File: config.mk
export PLATFORM = asap7
export DESIGN_NAME = univ_shift_reg
export DESIGN_NICKNAME = d
export VERILOG_FILES = /design/src/rtl/shift_pkg.sv /design/src/rtl/frame_counter.sv /design/src/rtl/univ_shift_reg.sv
export SDC_FILE = /design/constraint.sdc
export NUM_CORES = 1
export LEC_CHECK = 0
export ABC_AREA = 1
export BUFFER_PORTS_ARGS = -buffer_cell BUFx2_ASAP7_75t_R
export CAP_MARGIN = 25
export CORE_MARGIN = 1
export CORE_UTILIZATION = 57
export CORNER = TC
export DETAILED_ROUTE_END_ITERATION = 8
export HOLD_SLACK_MARGIN = 6.0
export PLACE_DENSITY = 0.93
export RECOVER_POWER = 100
export SYNTH_ARGS = -nofsm -noshare
export SYNTH_HDL_FRONTEND = slang
export SYNTH_SLANG_ARGS = --single-unit
export TNS_END_PERCENT = 1
File: constraint.sdc
# times in ps, capacitances in fF
create_clock -name clk -period 350 [get_ports clk]
set_clock_uncertainty 5 [all_clocks]
set_input_delay 52.5 -clock clk [delete_from_list [all_inputs] [get_ports clk]]
set_output_delay 52.5 -clock clk [all_outputs]
set_load 2 [all_outputs]
File: src/rtl/shift_pkg.sv
`default_nettype none
// ============================================================================
//  Module      : shift_pkg
//  Description : Shared definitions for the universal shift register.
//                Holds the mode encoding and the shift-op classifier
//                that the top level and the frame counter both use.
//  Revision    : 1.0  initial release
// ============================================================================
package shift_pkg;

    localparam logic [2:0] M_HOLD = 3'b000;
    localparam logic [2:0] M_SHL  = 3'b001;
    localparam logic [2:0] M_SHR  = 3'b010;
    localparam logic [2:0] M_ROL  = 3'b011;
    localparam logic [2:0] M_ROR  = 3'b100;
    localparam logic [2:0] M_ASR  = 3'b101;
    localparam logic [2:0] M_LOAD = 3'b110;
    localparam logic [2:0] M_CLR  = 3'b111;

    // Every mode from SHL to ASR moves the register by one bit position
    // and therefore counts toward a frame.
    function automatic logic is_shift(input logic [2:0] mode);
        return (mode >= M_SHL) && (mode <= M_ASR);
    endfunction

endpackage
`default_nettype wire

File: src/rtl/frame_counter.sv
`default_nettype none
// ============================================================================
//  Module      : frame_counter
//  Description : Counts shift operations and pulses done for one cycle
//                after every WIDTH-th shift. The wrapping edge also
//                starts the next frame.
//  Ports       : clk   - clock
//                reset - synchronous active-high reset
//                clr   - restart the frame (load/clear), no pulse
//                step  - one shift operation happened this cycle
//                done  - registered one-cycle frame-complete pulse
//  Revision    : 1.0  initial release
// ============================================================================
module frame_counter #(
    parameter int WIDTH = 8
) (
    input  logic clk,
    input  logic reset,
    input  logic clr,
    input  logic step,
    output logic done
);

    localparam int             CW     = (WIDTH > 2) ? $clog2(WIDTH) : 1;
    localparam logic [CW-1:0]  c_last = CW'(WIDTH - 1);

    logic [CW-1:0] r_cnt;
    logic          r_done;

    // clr and step are decoded from different modes, so they never
    // occur together; clr is still given priority for clarity.
    always_ff @(posedge clk) begin
        if (reset) begin
            r_cnt  <= '0;
            r_done <= 1'b0;
        end else if (clr) begin
            r_cnt  <= '0;
            r_done <= 1'b0;
        end else if (step) begin
            if (r_cnt == c_last) begin
                r_cnt  <= '0;
                r_done <= 1'b1;
            end else begin
                r_cnt  <= r_cnt + CW'(1);
                r_done <= 1'b0;
            end
        end else begin
            r_done <= 1'b0;
        end
    end

    assign done = r_done;

endmodule
`default_nettype wire

File: src/rtl/univ_shift_reg.sv
`default_nettype none
// ============================================================================
//  Module      : univ_shift_reg
//  Description : WIDTH-bit universal shift register with hold, logical
//                shifts, rotates, arithmetic shift right, parallel load
//                and clear, serial taps at both ends, and a frame pulse
//                after every WIDTH shift operations.
//  Ports       : clk, reset      - clock, synchronous active-high reset
//                en              - operation enable (0 = hold)
//                mode[2:0]       - operation select
//                sin_l / sin_r   - serial inputs for left / right shifts
//                pdin[WIDTH-1:0] - parallel load data
//                q[WIDTH-1:0]    - register contents
//                sout_l / sout_r - q[WIDTH-1] / q[0]
//                frame_done      - one-cycle frame-complete pulse
//  Revision    : 1.0  initial release
// ============================================================================
module univ_shift_reg
    import shift_pkg::*;
#(
    parameter int WIDTH = 8
) (
    input  logic             clk,
    input  logic             reset,
    input  logic             en,
    input  logic [2:0]       mode,
    input  logic             sin_l,
    input  logic             sin_r,
    input  logic [WIDTH-1:0] pdin,
    output logic [WIDTH-1:0] q,
    output logic             sout_l,
    output logic             sout_r,
    output logic             frame_done
);

    logic [WIDTH-1:0] r_q;
    logic [WIDTH-1:0] w_q_next;
    logic             w_step;
    logic             w_clr;

    always_comb begin
        w_q_next = r_q;
        if (en) begin
            case (mode)
                M_HOLD:  w_q_next = r_q;
                M_SHL:   w_q_next = {r_q[WIDTH-2:0], sin_l};
                M_SHR:   w_q_next = {sin_r, r_q[WIDTH-1:1]};
                M_ROL:   w_q_next = {r_q[WIDTH-2:0], r_q[WIDTH-1]};
                M_ROR:   w_q_next = {r_q[0], r_q[WIDTH-1:1]};
                M_ASR:   w_q_next = {r_q[WIDTH-1], r_q[WIDTH-1:1]};
                M_LOAD:  w_q_next = pdin;
                M_CLR:   w_q_next = '0;
                default: w_q_next = r_q;
            endcase
        end
    end

    always_ff @(posedge clk) begin
        if (reset) begin
            r_q <= '0;
        end else begin
            r_q <= w_q_next;
        end
    end

    assign w_step = en && is_shift(mode);
    assign w_clr  = en && ((mode == M_LOAD) || (mode == M_CLR));

    frame_counter #(
        .WIDTH (WIDTH)
    ) u_frame_counter (
        .clk   (clk),
        .reset (reset),
        .clr   (w_clr),
        .step  (w_step),
        .done  (frame_done)
    );

    assign q      = r_q;
    assign sout_l = r_q[WIDTH-1];
    assign sout_r = r_q[0];

endmodule
`default_nettype wire

==> summary.txt, run 1 <==
Clock network
  • Hold buffer count at CTS: 0
  • CTS sink count: 12
  • TritonCTS clock tree: done
  • Number of levels in the clock H-tree: 1
  • TritonCTS buffer count: 3
  • Largest buffer count on any clock path: 2
  • Clock transition at the registers of the reported paths: 21 ps
  • Resize count post-CTS: 0
  • Root Driver: BUFx2
  • Source-to-sink clock delay at the later pin of the worst-skew pair: 39 ps
  • Number of post-CTS setup repair buffers: 0

GRT
  • All-layer global routing usage: 6.38%
  • Via count of the first global-routing pass: 990
  • Largest net degree at the start of global routing: 13
  • GRT overflow: 0
  • Wire length of the first global-routing pass: 413 um

STA
  • Unrepaired setup endpoints after global routing: no
  • Count of final max-slew check failures: 0
  • Maximum clock frequency: 3720 MHz
  • Transition time at the pin with the least slew margin: 126 ps
  • WHS: 47.2 ps
  • Setup tns final: 0 ps
  • Post-route clock period utilization: 76.8%
  • Worst relative slew slack: 60.5%
  • Tmin final: 269 ps
  • Final number of hold-violating endpoints: 0
  • Final number of setup-violating endpoints: 0

Floorplan
  • I/O pin count: 27
  • Die X-Extent: 6.99 um
  • Starting utilization of the core area: 59.5%
  • Core region area: 23.9 um2
  • Row cnt: 18
  • Vert. Die Dim: 6.99 um
  • Die footprint: 48.9 um2

Detailed routing
  • M3 routed wirelength: 107 um
  • M4 wire len: 19 um
  • M2 layer wirelength in the final routing: 92 um
  • Average routed wire per standard cell: 1.33 um
  • Number of antenna-violating nets in the routed design: 0
  • Routed vias/inst: 5.54
  • Post-detailed-route DRC marker count: 0
  • Total via count after detailed routing: 964
  • Iteration-0 DRC Markers: 15
  • Routed Wire Length: 231 um
  • Top layer reached by signal wires: M5
  • Pre-antenna DRT Iters: 2

Finish
  • Final net count: 156
  • Area added between synthesis and finish: 16.4%
  • Layout filler cell count: 148
  • Core occupancy in the finished layout: 69.3%
  • Fraction of final layout cells sized beyond drive strength 1: 37.0%
  • Cell area after layout: 16.5 um2
  • Multi-input combinational cell area: 9.04 um2
  • Area taken by flip-flops and latches: 3.50 um2
  • Ant diodes: 0

Setup path
  • Crit Reg-Reg Startpoint: q[0]$_SDFFE_PP0P_
  • Register-to-register setup slack: 181 ps
  • Worst-path fanout max: 12
  • Critical Setup Path Class: in2reg
  • Endpoint of the worst-slack reg-to-reg timing path: q[7]$_SDFFE_PP0P_
  • Critical path arrival: 298 ps
  • CP Data Required Time: 379 ps
  • Kind of launch point of the worst setup path: input pin
  • FF-to-FF path depth: 5
  • CP endpoint kind: flop

Hold path
  • Worst hold path startpoint: pdin[1]
  • HP Class: in2reg
  • Worst Hold Endpoint: q[1]$_SDFFE_PP0P_
  • Hold path cells: 4

Pwr
  • Total power draw: 99.1 uW
  • Highest ir drop seen on vdd: 0.00301 V
  • Leakage power of the design: 12.4 nW
  • Power Density: 5990 nW/um2

Synth
  • Mapped Nets: 130
  • Unique cell type count in the Yosys netlist: 19
  • Yosys warning count: 1
  • Area share of the largest cell type after synthesis: 24.6%
  • Post-synthesis cell area: 14.2 um2
  • Library cell with the highest instance count after synthesis: OAI21x1
  • Sequential area share after synthesis: 24.6%
  • Gate count of the mapped netlist: 114
  • Area contributors post-synth: DFFHQNx1 25%, OAI21x1 18%, AOI21x1 9.8%
  • Synth area leader: DFFHQNx1
  • Asr flop ratio synth: 0%
  • Leading cell types by count after synthesis: 22 x OAI21x1, 15 x INVx1, 12 x AOI21x1, 12 x DFFHQNx1, 10 x AND2x2
  • Post-Synthesis Mean Instance Area: 0.125 um2
  • Most used flip-flop cell after synthesis: DFFHQNx1
  • Number of flip-flops and latches in the synthesized netlist: 12

Placed design
  • Number of input and output port buffers inserted: 26
  • Final weighted congestion of routability-driven global placement: 0.468
  • Dpl hpwl: 199 um
  • DP Area: 16.4 um2

Status
  • Run status: complete, no violations

Run
  • Reported max-cap violation count: 0
cells in the final DEF (no fill, tap or decap):
cell type and n:
NAND3x1 4, BUFx2 30, NAND2x2 2, AND2x2 10
OAI21x1 22, AO21x1 3, NAND3x2 1, AOI21x1 12
AND3x1 1, XOR2x2 2, NOR3x1 2, NOR2x1 8
INVx2 2, NAND2x1 8, INVx1 15, DFFHQNx1 12
NOR2x2 4
state kept, by name, summed over array words and instances (netlist names):
register               flops
u_frame_counter.r_cnt      3
q                          8
u_frame_counter.done       1
power by group:
part           total (mW)  switching (mW)  leakage [nW]  internal, mW
Clock              0.0210          0.0121         0.205       0.00886
Sequential         0.0455         0.00196          2.69        0.0435
Combinational      0.0327          0.0207          9.54        0.0119
Total              0.0991          0.0348          12.4        0.0643
layer usage:
metal	track usage, %	vias up
M2	14.1	488
M4	2.27	14
M1	-	412
M6	0	0
M5	2.84	0
M7	0	-
M3	12.1	50
layout make-up:
cell class / instances / share of cell area, %
inverter: 17 / 4.67
multi-input combinational: 79 / 54.6
clock buffer: 3 / 1.32
timing repair buffer: 27 / 11.9
sequential: 12 / 21.1
tap: 36 / 6.34
worst max-delay path by stage:
stage               startpoint  slack (ps)                end
floorplan              mode[1]         147  q[7]$_SDFFE_PP0P_
global route           mode[0]          76  q[5]$_SDFFE_PP0P_
detailed placement     mode[0]          57  q[2]$_SDFFE_PP0P_
global placement       mode[0]          64  q[2]$_SDFFE_PP0P_
finish                 mode[0]          81  q[3]$_SDFFE_PP0P_
CTS                    mode[0]         105  q[3]$_SDFFE_PP0P_
worst max-delay path, stage by stage:
cell	delay, ps
BUFx2	32
NOR2x1	30
AOI21x1	64
BUFx2	64
OAI21x1	22
NOR2x1	15
AOI21x1	10
metrics by stage:
step | instances | setup slack [ps]
finish | 174 | 81.2
global placement | 171 | 64.0
detailed placement | 171 | 57.0
floorplan | 114 | 147
CTS | 174 | 105
global route | 174 | 75.9
kinds of logic after synthesis:
kind of cell / count (synthesis) / share of synthesized area (%)
and+or+nand+nor: 40 / 32.0
AOI/OAI and AO/OA: 37 / 29.7
buffers and inverters: 23 / 11.4
DFF: 12 / 24.6
xor gates and xnor gates: 2 / 2.26
No activity file was read; power rests on OpenSTA's default activity.
==> run 2, diff against run 1 <==
Settings changed: ABC_AREA 1 to 0, CORE_UTILIZATION 57 to 53, PLACE_DENSITY 0.93 to 0.89.
Clock period 350 ps to 280 ps, I/O delays scaled along.
==> summary.txt, run 2 <==
Placed design
  • Final weighted congestion of routability-driven global placement: 0.458
  • Minimum setup slack after placement: 33.9 ps
  • Dpl hpwl: 204 um
  • Number of input and output port buffers inserted: 26

Clock network
  • Number of levels in the clock H-tree: 1
  • Number of post-CTS setup repair buffers: 0
  • Root Driver: BUFx2
  • CTS sink count: 12
  • Clock transition at the registers of the reported paths: 24 ps
  • Source-to-sink clock delay at the later pin of the worst-skew pair: 42 ps
  • Largest buffer count on any clock path: 2
  • Resize count post-CTS: 0
  • TritonCTS clock tree: done
  • TritonCTS buffer count: 3
  • Hold buffer count at CTS: 0

Hold path
  • HP Class: in2reg
  • Worst hold path startpoint: pdin[4]

Floorplan
  • Starting utilization of the core area: 54.8%
  • Die footprint: 48.6 um2
  • I/O pin count: 27
  • Vert. Die Dim: 6.97 um
  • Core region area: 23.9 um2
  • Row cnt: 18
  • Die X-Extent: 6.97 um

Run
  • Reported max-cap violation count: 0

STA
  • Tmin final: 206 ps
  • Final number of hold-violating endpoints: 0
  • Unrepaired setup endpoints after global routing: no
  • Maximum clock frequency: 4860 MHz
  • Post-route clock period utilization: 73.5%
  • Final number of setup-violating endpoints: 0
  • Setup slack after layout: 74.2 ps
  • Count of final max-slew check failures: 0
  • Transition time at the pin with the least slew margin: 79.8 ps
  • Worst relative slew slack: 75.1%
  • Setup tns final: 0 ps

Finish
  • Fraction of final layout cells sized beyond drive strength 1: 41.5%
  • Commonest non-fill, non-tap cell in the layout: BUFx2
  • Ant diodes: 0
  • Number of flip-flops under the largest register name: 8
  • Layout filler cell count: 134
  • Area taken by flip-flops and latches: 3.50 um2
  • Area added between synthesis and finish: 17.6%
  • Leading cell types in the layout, fill and taps excluded: 29 x BUFx2, 15 x INVx1, 12 x DFFHQNx1, 10 x AO21x1, 9 x AOI21x1
  • Final net count: 148
  • Multi-input combinational cell area: 7.76 um2

Setup path
  • Worst-path fanout max: 3
  • Critical path arrival: 159 ps
  • Launching instance or port of the critical path: q[0]$_SDFFE_PP0P_
  • Library cell contributing the largest single delay on the critical path: DFFHQNx1
  • Delay of the slowest cell on the worst path: 66 ps
  • Critical path's top delay family: flip-flops
  • Kind of launch point of the worst setup path: flop
  • Crit Reg-Reg Startpoint: q[6]$_SDFFE_PP0P_
  • Cells traversed along the worst timing path: INVx1 > BUFx2
  • Critical Setup Path Class: reg2out
  • CP Data Required Time: 233 ps
  • CP endpoint kind: output port
  • Number of buffers and inverters on the critical path: 2

Synth
  • Number of flip-flops and latches in the synthesized netlist: 12
  • Most used flip-flop cell after synthesis: DFFHQNx1
  • Sequential area share after synthesis: 26.7%
  • Post-Synthesis Mean Instance Area: 0.121 um2
  • Leading cell types by count after synthesis: 15 x INVx1, 12 x DFFHQNx1, 10 x AO21x1
  • Synth area leader: DFFHQNx1
  • Yosys warning count: 1
  • Unique cell type count in the Yosys netlist: 26
  • Post-synthesis cell area: 13.1 um2
  • Gate count of the mapped netlist: 108
  • Mapped Nets: 124
  • Asr flop ratio synth: 0%
  • Library cell with the highest instance count after synthesis: INVx1
  • Area share of the largest cell type after synthesis: 26.7%
  • Area contributors post-synth: DFFHQNx1 27%, AOI21x1 8.0%, AO21x1 6.7%

Detailed routing
  • Number of antenna-violating nets in the routed design: 0
  • Average routed wire per standard cell: 1.57 um
  • Post-detailed-route DRC marker count: 0
  • Routed Wire Length: 261 um
  • Pre-antenna DRT Iters: 4
  • Iteration-0 DRC Markers: 28
  • Routed vias/inst: 6.38
  • Total via count after detailed routing: 1,059

GRT
  • All-layer global routing usage: 7.13%
  • Fraction of M3 tracks used by global routing: 12.8%
  • Busiest grt layer: M2
  • Routing usage on M2: 15.7%
  • Largest net degree at the start of global routing: 18
  • GRT overflow: 0
  • Wire length of the first global-routing pass: 447 um
  • M4 Usage GRT: 2.47%
  • Via count of the first global-routing pass: 1,069

Status
  • Run status: complete, no violations

Pwr
  • Highest ir drop seen on vdd: 0.00354 V
  • Power Density: 8070 nW/um2
  • Leakage power of the design: 12.1 nW
run 2: cell types whose count changed after synthesis, moves of 5 or more:
cell,delta
AO21x1,+7
AOI22x1,+6
NAND2x1,-6
NOR2x1,-5
OA211x2,+7
OAI21x1,-20
OR4x1,+6
run 2: final cells by class:
class	instances	area share (%)
timing repair buffer	29	14.0
inverter	16	4.64
sequential	12	22.7
tap	36	6.82
clock buffer	3	1.42
multi-input combinational	70	50.4
run 2: path summary, 6_finish.rpt:
kind | end | slack, ps | cells past startpoint
worst min register to register | u_frame_counter.r_cnt[2]$_SDFFE_PP0P_ | 62 | 2
worst max-delay path | sout_r | 74 | 2
worst min-delay path | q[4]$_SDFFE_PP0P_ | 16 | 3
worst max register to register | q[5]$_SDFFE_PP0P_ | 95 | 4
run 2: worst min-delay path: stages:
cell     delay (ps)
BUFx2            16
AOI22x1          11
AOI21x1          10
run 2: power breakdown:
group          internal, mW  total [mW]  switching [mW]
logic                0.0174      0.0379          0.0205
registers            0.0544      0.0576         0.00323
clock network        0.0111      0.0286          0.0175
total                0.0829       0.124          0.0412
run 2: stage by stage:
step	power (mW)	util, %	area, um2	hold slack, ps	std cells
final	0.124	64.5	15.4	16.0	166
after CTS	0.124	64.5	15.4	16.1	166
after global routing	0.128	64.5	15.4	15.3	166
after floorplan	0.0903	-	13.1	45.0	108
after detailed placement	0.0975	63.6	15.2	61.9	163
after global placement	0.0967	63.6	15.2	61.0	163
run 2: cell families (layout without fill, tap and decap cells):
logic type	after synthesis	in the layout	synth area share, %
compound gates	39	39	35.9
xor+xnor	2	2	2.56
buf+inv	26	48	14.0
flops	12	12	26.7
simple gates	29	29	20.8
run 2: per-layer routing:
layer / wire [um] / vias up / share of wire [%]
M1: - / 421 / -
M2: 86 / 531 / 33
M3: 126 / 87 / 48
M4: 30 / 20 / 11
M5: 18 / 0 / 6.9
M6: 0 / 0 / 0
M7: 0 / - / 0
==> run 3, diff against run 2 <==
Settings changed: CORE_UTILIZATION 53 to 47, PLACE_DENSITY 0.89 to 0.84.
Clock period 280 ps to 185 ps, I/O delays scaled along.
==> summary.txt, run 3 (same netlist as run 2, synthesis figures left out) <==
STA
  • Worst relative slew slack: 82.7%
  • Final number of hold-violating endpoints: 0
  • Tmin final: 186 ps
  • Transition time at the pin with the least slew margin: 55.4 ps
  • Maximum clock frequency: 5390 MHz
  • Final number of setup-violating endpoints: 1
  • Count of final max-slew check failures: 0
  • Setup slack after layout: -0.569 ps
  • Post-route clock period utilization: 100%
  • Unrepaired setup endpoints after global routing: yes

Finish
  • Filler-free cell count of the finished design: 195
  • Number of flip-flops under the largest register name: 8
  • Ant diodes: 0
  • Core occupancy in the finished layout: 68.3%
  • Fraction of final layout cells sized beyond drive strength 1: 56.1%
  • Area added between synthesis and finish: 40.2%
  • Leading cell types in the layout, fill and taps excluded: 27 x BUFx2, 25 x BUFx3, 12 x DFFHQNx1, 10 x AO21x1, 9 x AOI21x1
  • Commonest non-fill, non-tap cell in the layout: BUFx2
  • Layout filler cell count: 151
  • Final net count: 175

Floorplan
  • Row cnt: 19
  • Vert. Die Dim: 7.28 um
  • Die footprint: 53.0 um2
  • Starting utilization of the core area: 48.7%
  • Die X-Extent: 7.28 um
  • I/O pin count: 27
  • Core region area: 26.9 um2

Setup path
  • Launching instance or port of the critical path: q[4]$_SDFFE_PP0P_
  • Most used cell along the critical path: BUFx3
  • FF-to-FF path depth: 4
  • Worst-path fanout max: 3
  • Register-to-register setup slack: 3 ps
  • Critical path destination: q[4]
  • Crit Reg-Reg Startpoint: q[7]$_SDFFE_PP0P_
  • CP Data Required Time: 152 ps
  • Library cell contributing the largest single delay on the critical path: DFFHQNx1
  • Critical Setup Path Class: reg2out
  • Critical path arrival: 153 ps
  • Endpoint of the worst-slack reg-to-reg timing path: q[6]$_SDFFE_PP0P_
  • Kind of launch point of the worst setup path: flop
  • CP endpoint kind: output port
  • Cells traversed along the worst timing path: BUFx3 > INVx2 > BUFx3
  • Delay of the slowest cell on the worst path: 57 ps

GRT
  • GRT overflow: 0
  • Via count of the first global-routing pass: 1,209
  • All-layer global routing usage: 7.27%
  • Largest net degree at the start of global routing: 13
  • Wire length of the first global-routing pass: 490 um

Clock network
  • Source-to-sink clock delay at the later pin of the worst-skew pair: 41 ps
  • Number of levels in the clock H-tree: 1
  • TritonCTS buffer count: 3
  • Largest buffer count on any clock path: 2
  • Root Driver: BUFx2
  • CTS sink count: 12
  • TritonCTS clock tree: done
  • Clock transition at the registers of the reported paths: 22 ps

Placed design
  • Number of input and output port buffers inserted: 26
  • Number of placed instances, taps included: 187
  • Dpl hpwl: 229 um
  • Final weighted congestion of routability-driven global placement: 0.460

Hold path
  • Worst hold path startpoint: reset
  • HP Class: in2reg

Detailed routing
  • Total via count after detailed routing: 1,129
  • Pre-antenna DRT Iters: 4
  • Iteration-0 DRC Markers: 17
  • Number of antenna-violating nets in the routed design: 0
  • Routed Wire Length: 272 um
  • Post-detailed-route DRC marker count: 0
  • Routed vias/inst: 5.79
  • Average routed wire per standard cell: 1.39 um

Run
  • Reported max-cap violation count: 0

Pwr
  • Highest ir drop seen on vdd: 0.00483 V
  • Power Density: 11,200 nW/um2
  • Leakage power of the design: 16.6 nW

Status
  • Run status: finished, violations left
  • Violations in the final reports: setup timing
run 3: cell types whose count changed in the layout (fill, tap and decap cells not counted), sizes merged:
| cell | before | now |
|---|---|---|
| BUF | 32 | 59 |
run 3: worst min path at each step:
stage | end | cells past startpoint
global placement | q[4]$_SDFFE_PP0P_ | 3
global route | q[1]$_SDFFE_PP0P_ | 3
floorplan | q[1]$_SDFFE_PP0P_ | 2
CTS | q[1]$_SDFFE_PP0P_ | 3
detailed placement | q[3]$_SDFFE_PP0P_ | 3
finish | q[1]$_SDFFE_PP0P_ | 3
run 3: where the power goes:
part | total [mW] | switching [mW] | internal, mW | leakage (nW)
logic | 0.0774 | 0.0358 | 0.0416 | 13.7
clock network | 0.0412 | 0.0244 | 0.0168 | 0.205
registers | 0.0867 | 0.00427 | 0.0825 | 2.69
run 3: cell type report:
type	instances	area (um2)	area share [%]
Sequential cell	12	3.50	19.1
Timing Repair Buffer	56	4.96	27.0
Tap cell	38	1.11	6.04
Clock buffer	3	0.219	1.19
Inverter	16	0.816	4.45
Multi-Input combinational cell	70	7.76	42.3
run 3: layer usage:
layer	vias up	routed length [um]	GRT usage, %	share of wire (%)
M3	49	131	15.0	48
M4	19	19	1.71	7.0
M7	-	0	0	0
M6	0	0	0	0
M5	0	14	3.74	5.1
M1	475	-	-	-
M2	586	107	15.0	39
run 3: through the flow:
stage          total power, mW  setup slack, ps  hold slack [ps]  TNS (ps)  instance area, um2
6_report                 0.205           -0.569             12.7    -0.569                18.4
5_1_grt                  0.212            -5.23             12.6     -8.64                18.4
4_1_cts                  0.206            -4.33             12.1     -14.7                18.4
3_5_place_dp             0.162            -21.3             50.0      -186                17.5
3_3_place_gp             0.161            -20.1             49.3      -170                17.5
2_1_floorplan            0.137             2.68             30.8         0                13.1
run 3: critical path: cells and delay by family (launching register included):
kind / cells / cell delay [ps]
buffers and inverters: 3 / 54
flip-flops: 1 / 57
run 3: repair_timing:
item	in CTS	in global routing
hold buffers	6	0
resized for setup	11	6
hold endpoints to repair	6	0
setup buffers	2	1
endpoints found under the setup margin	9	8
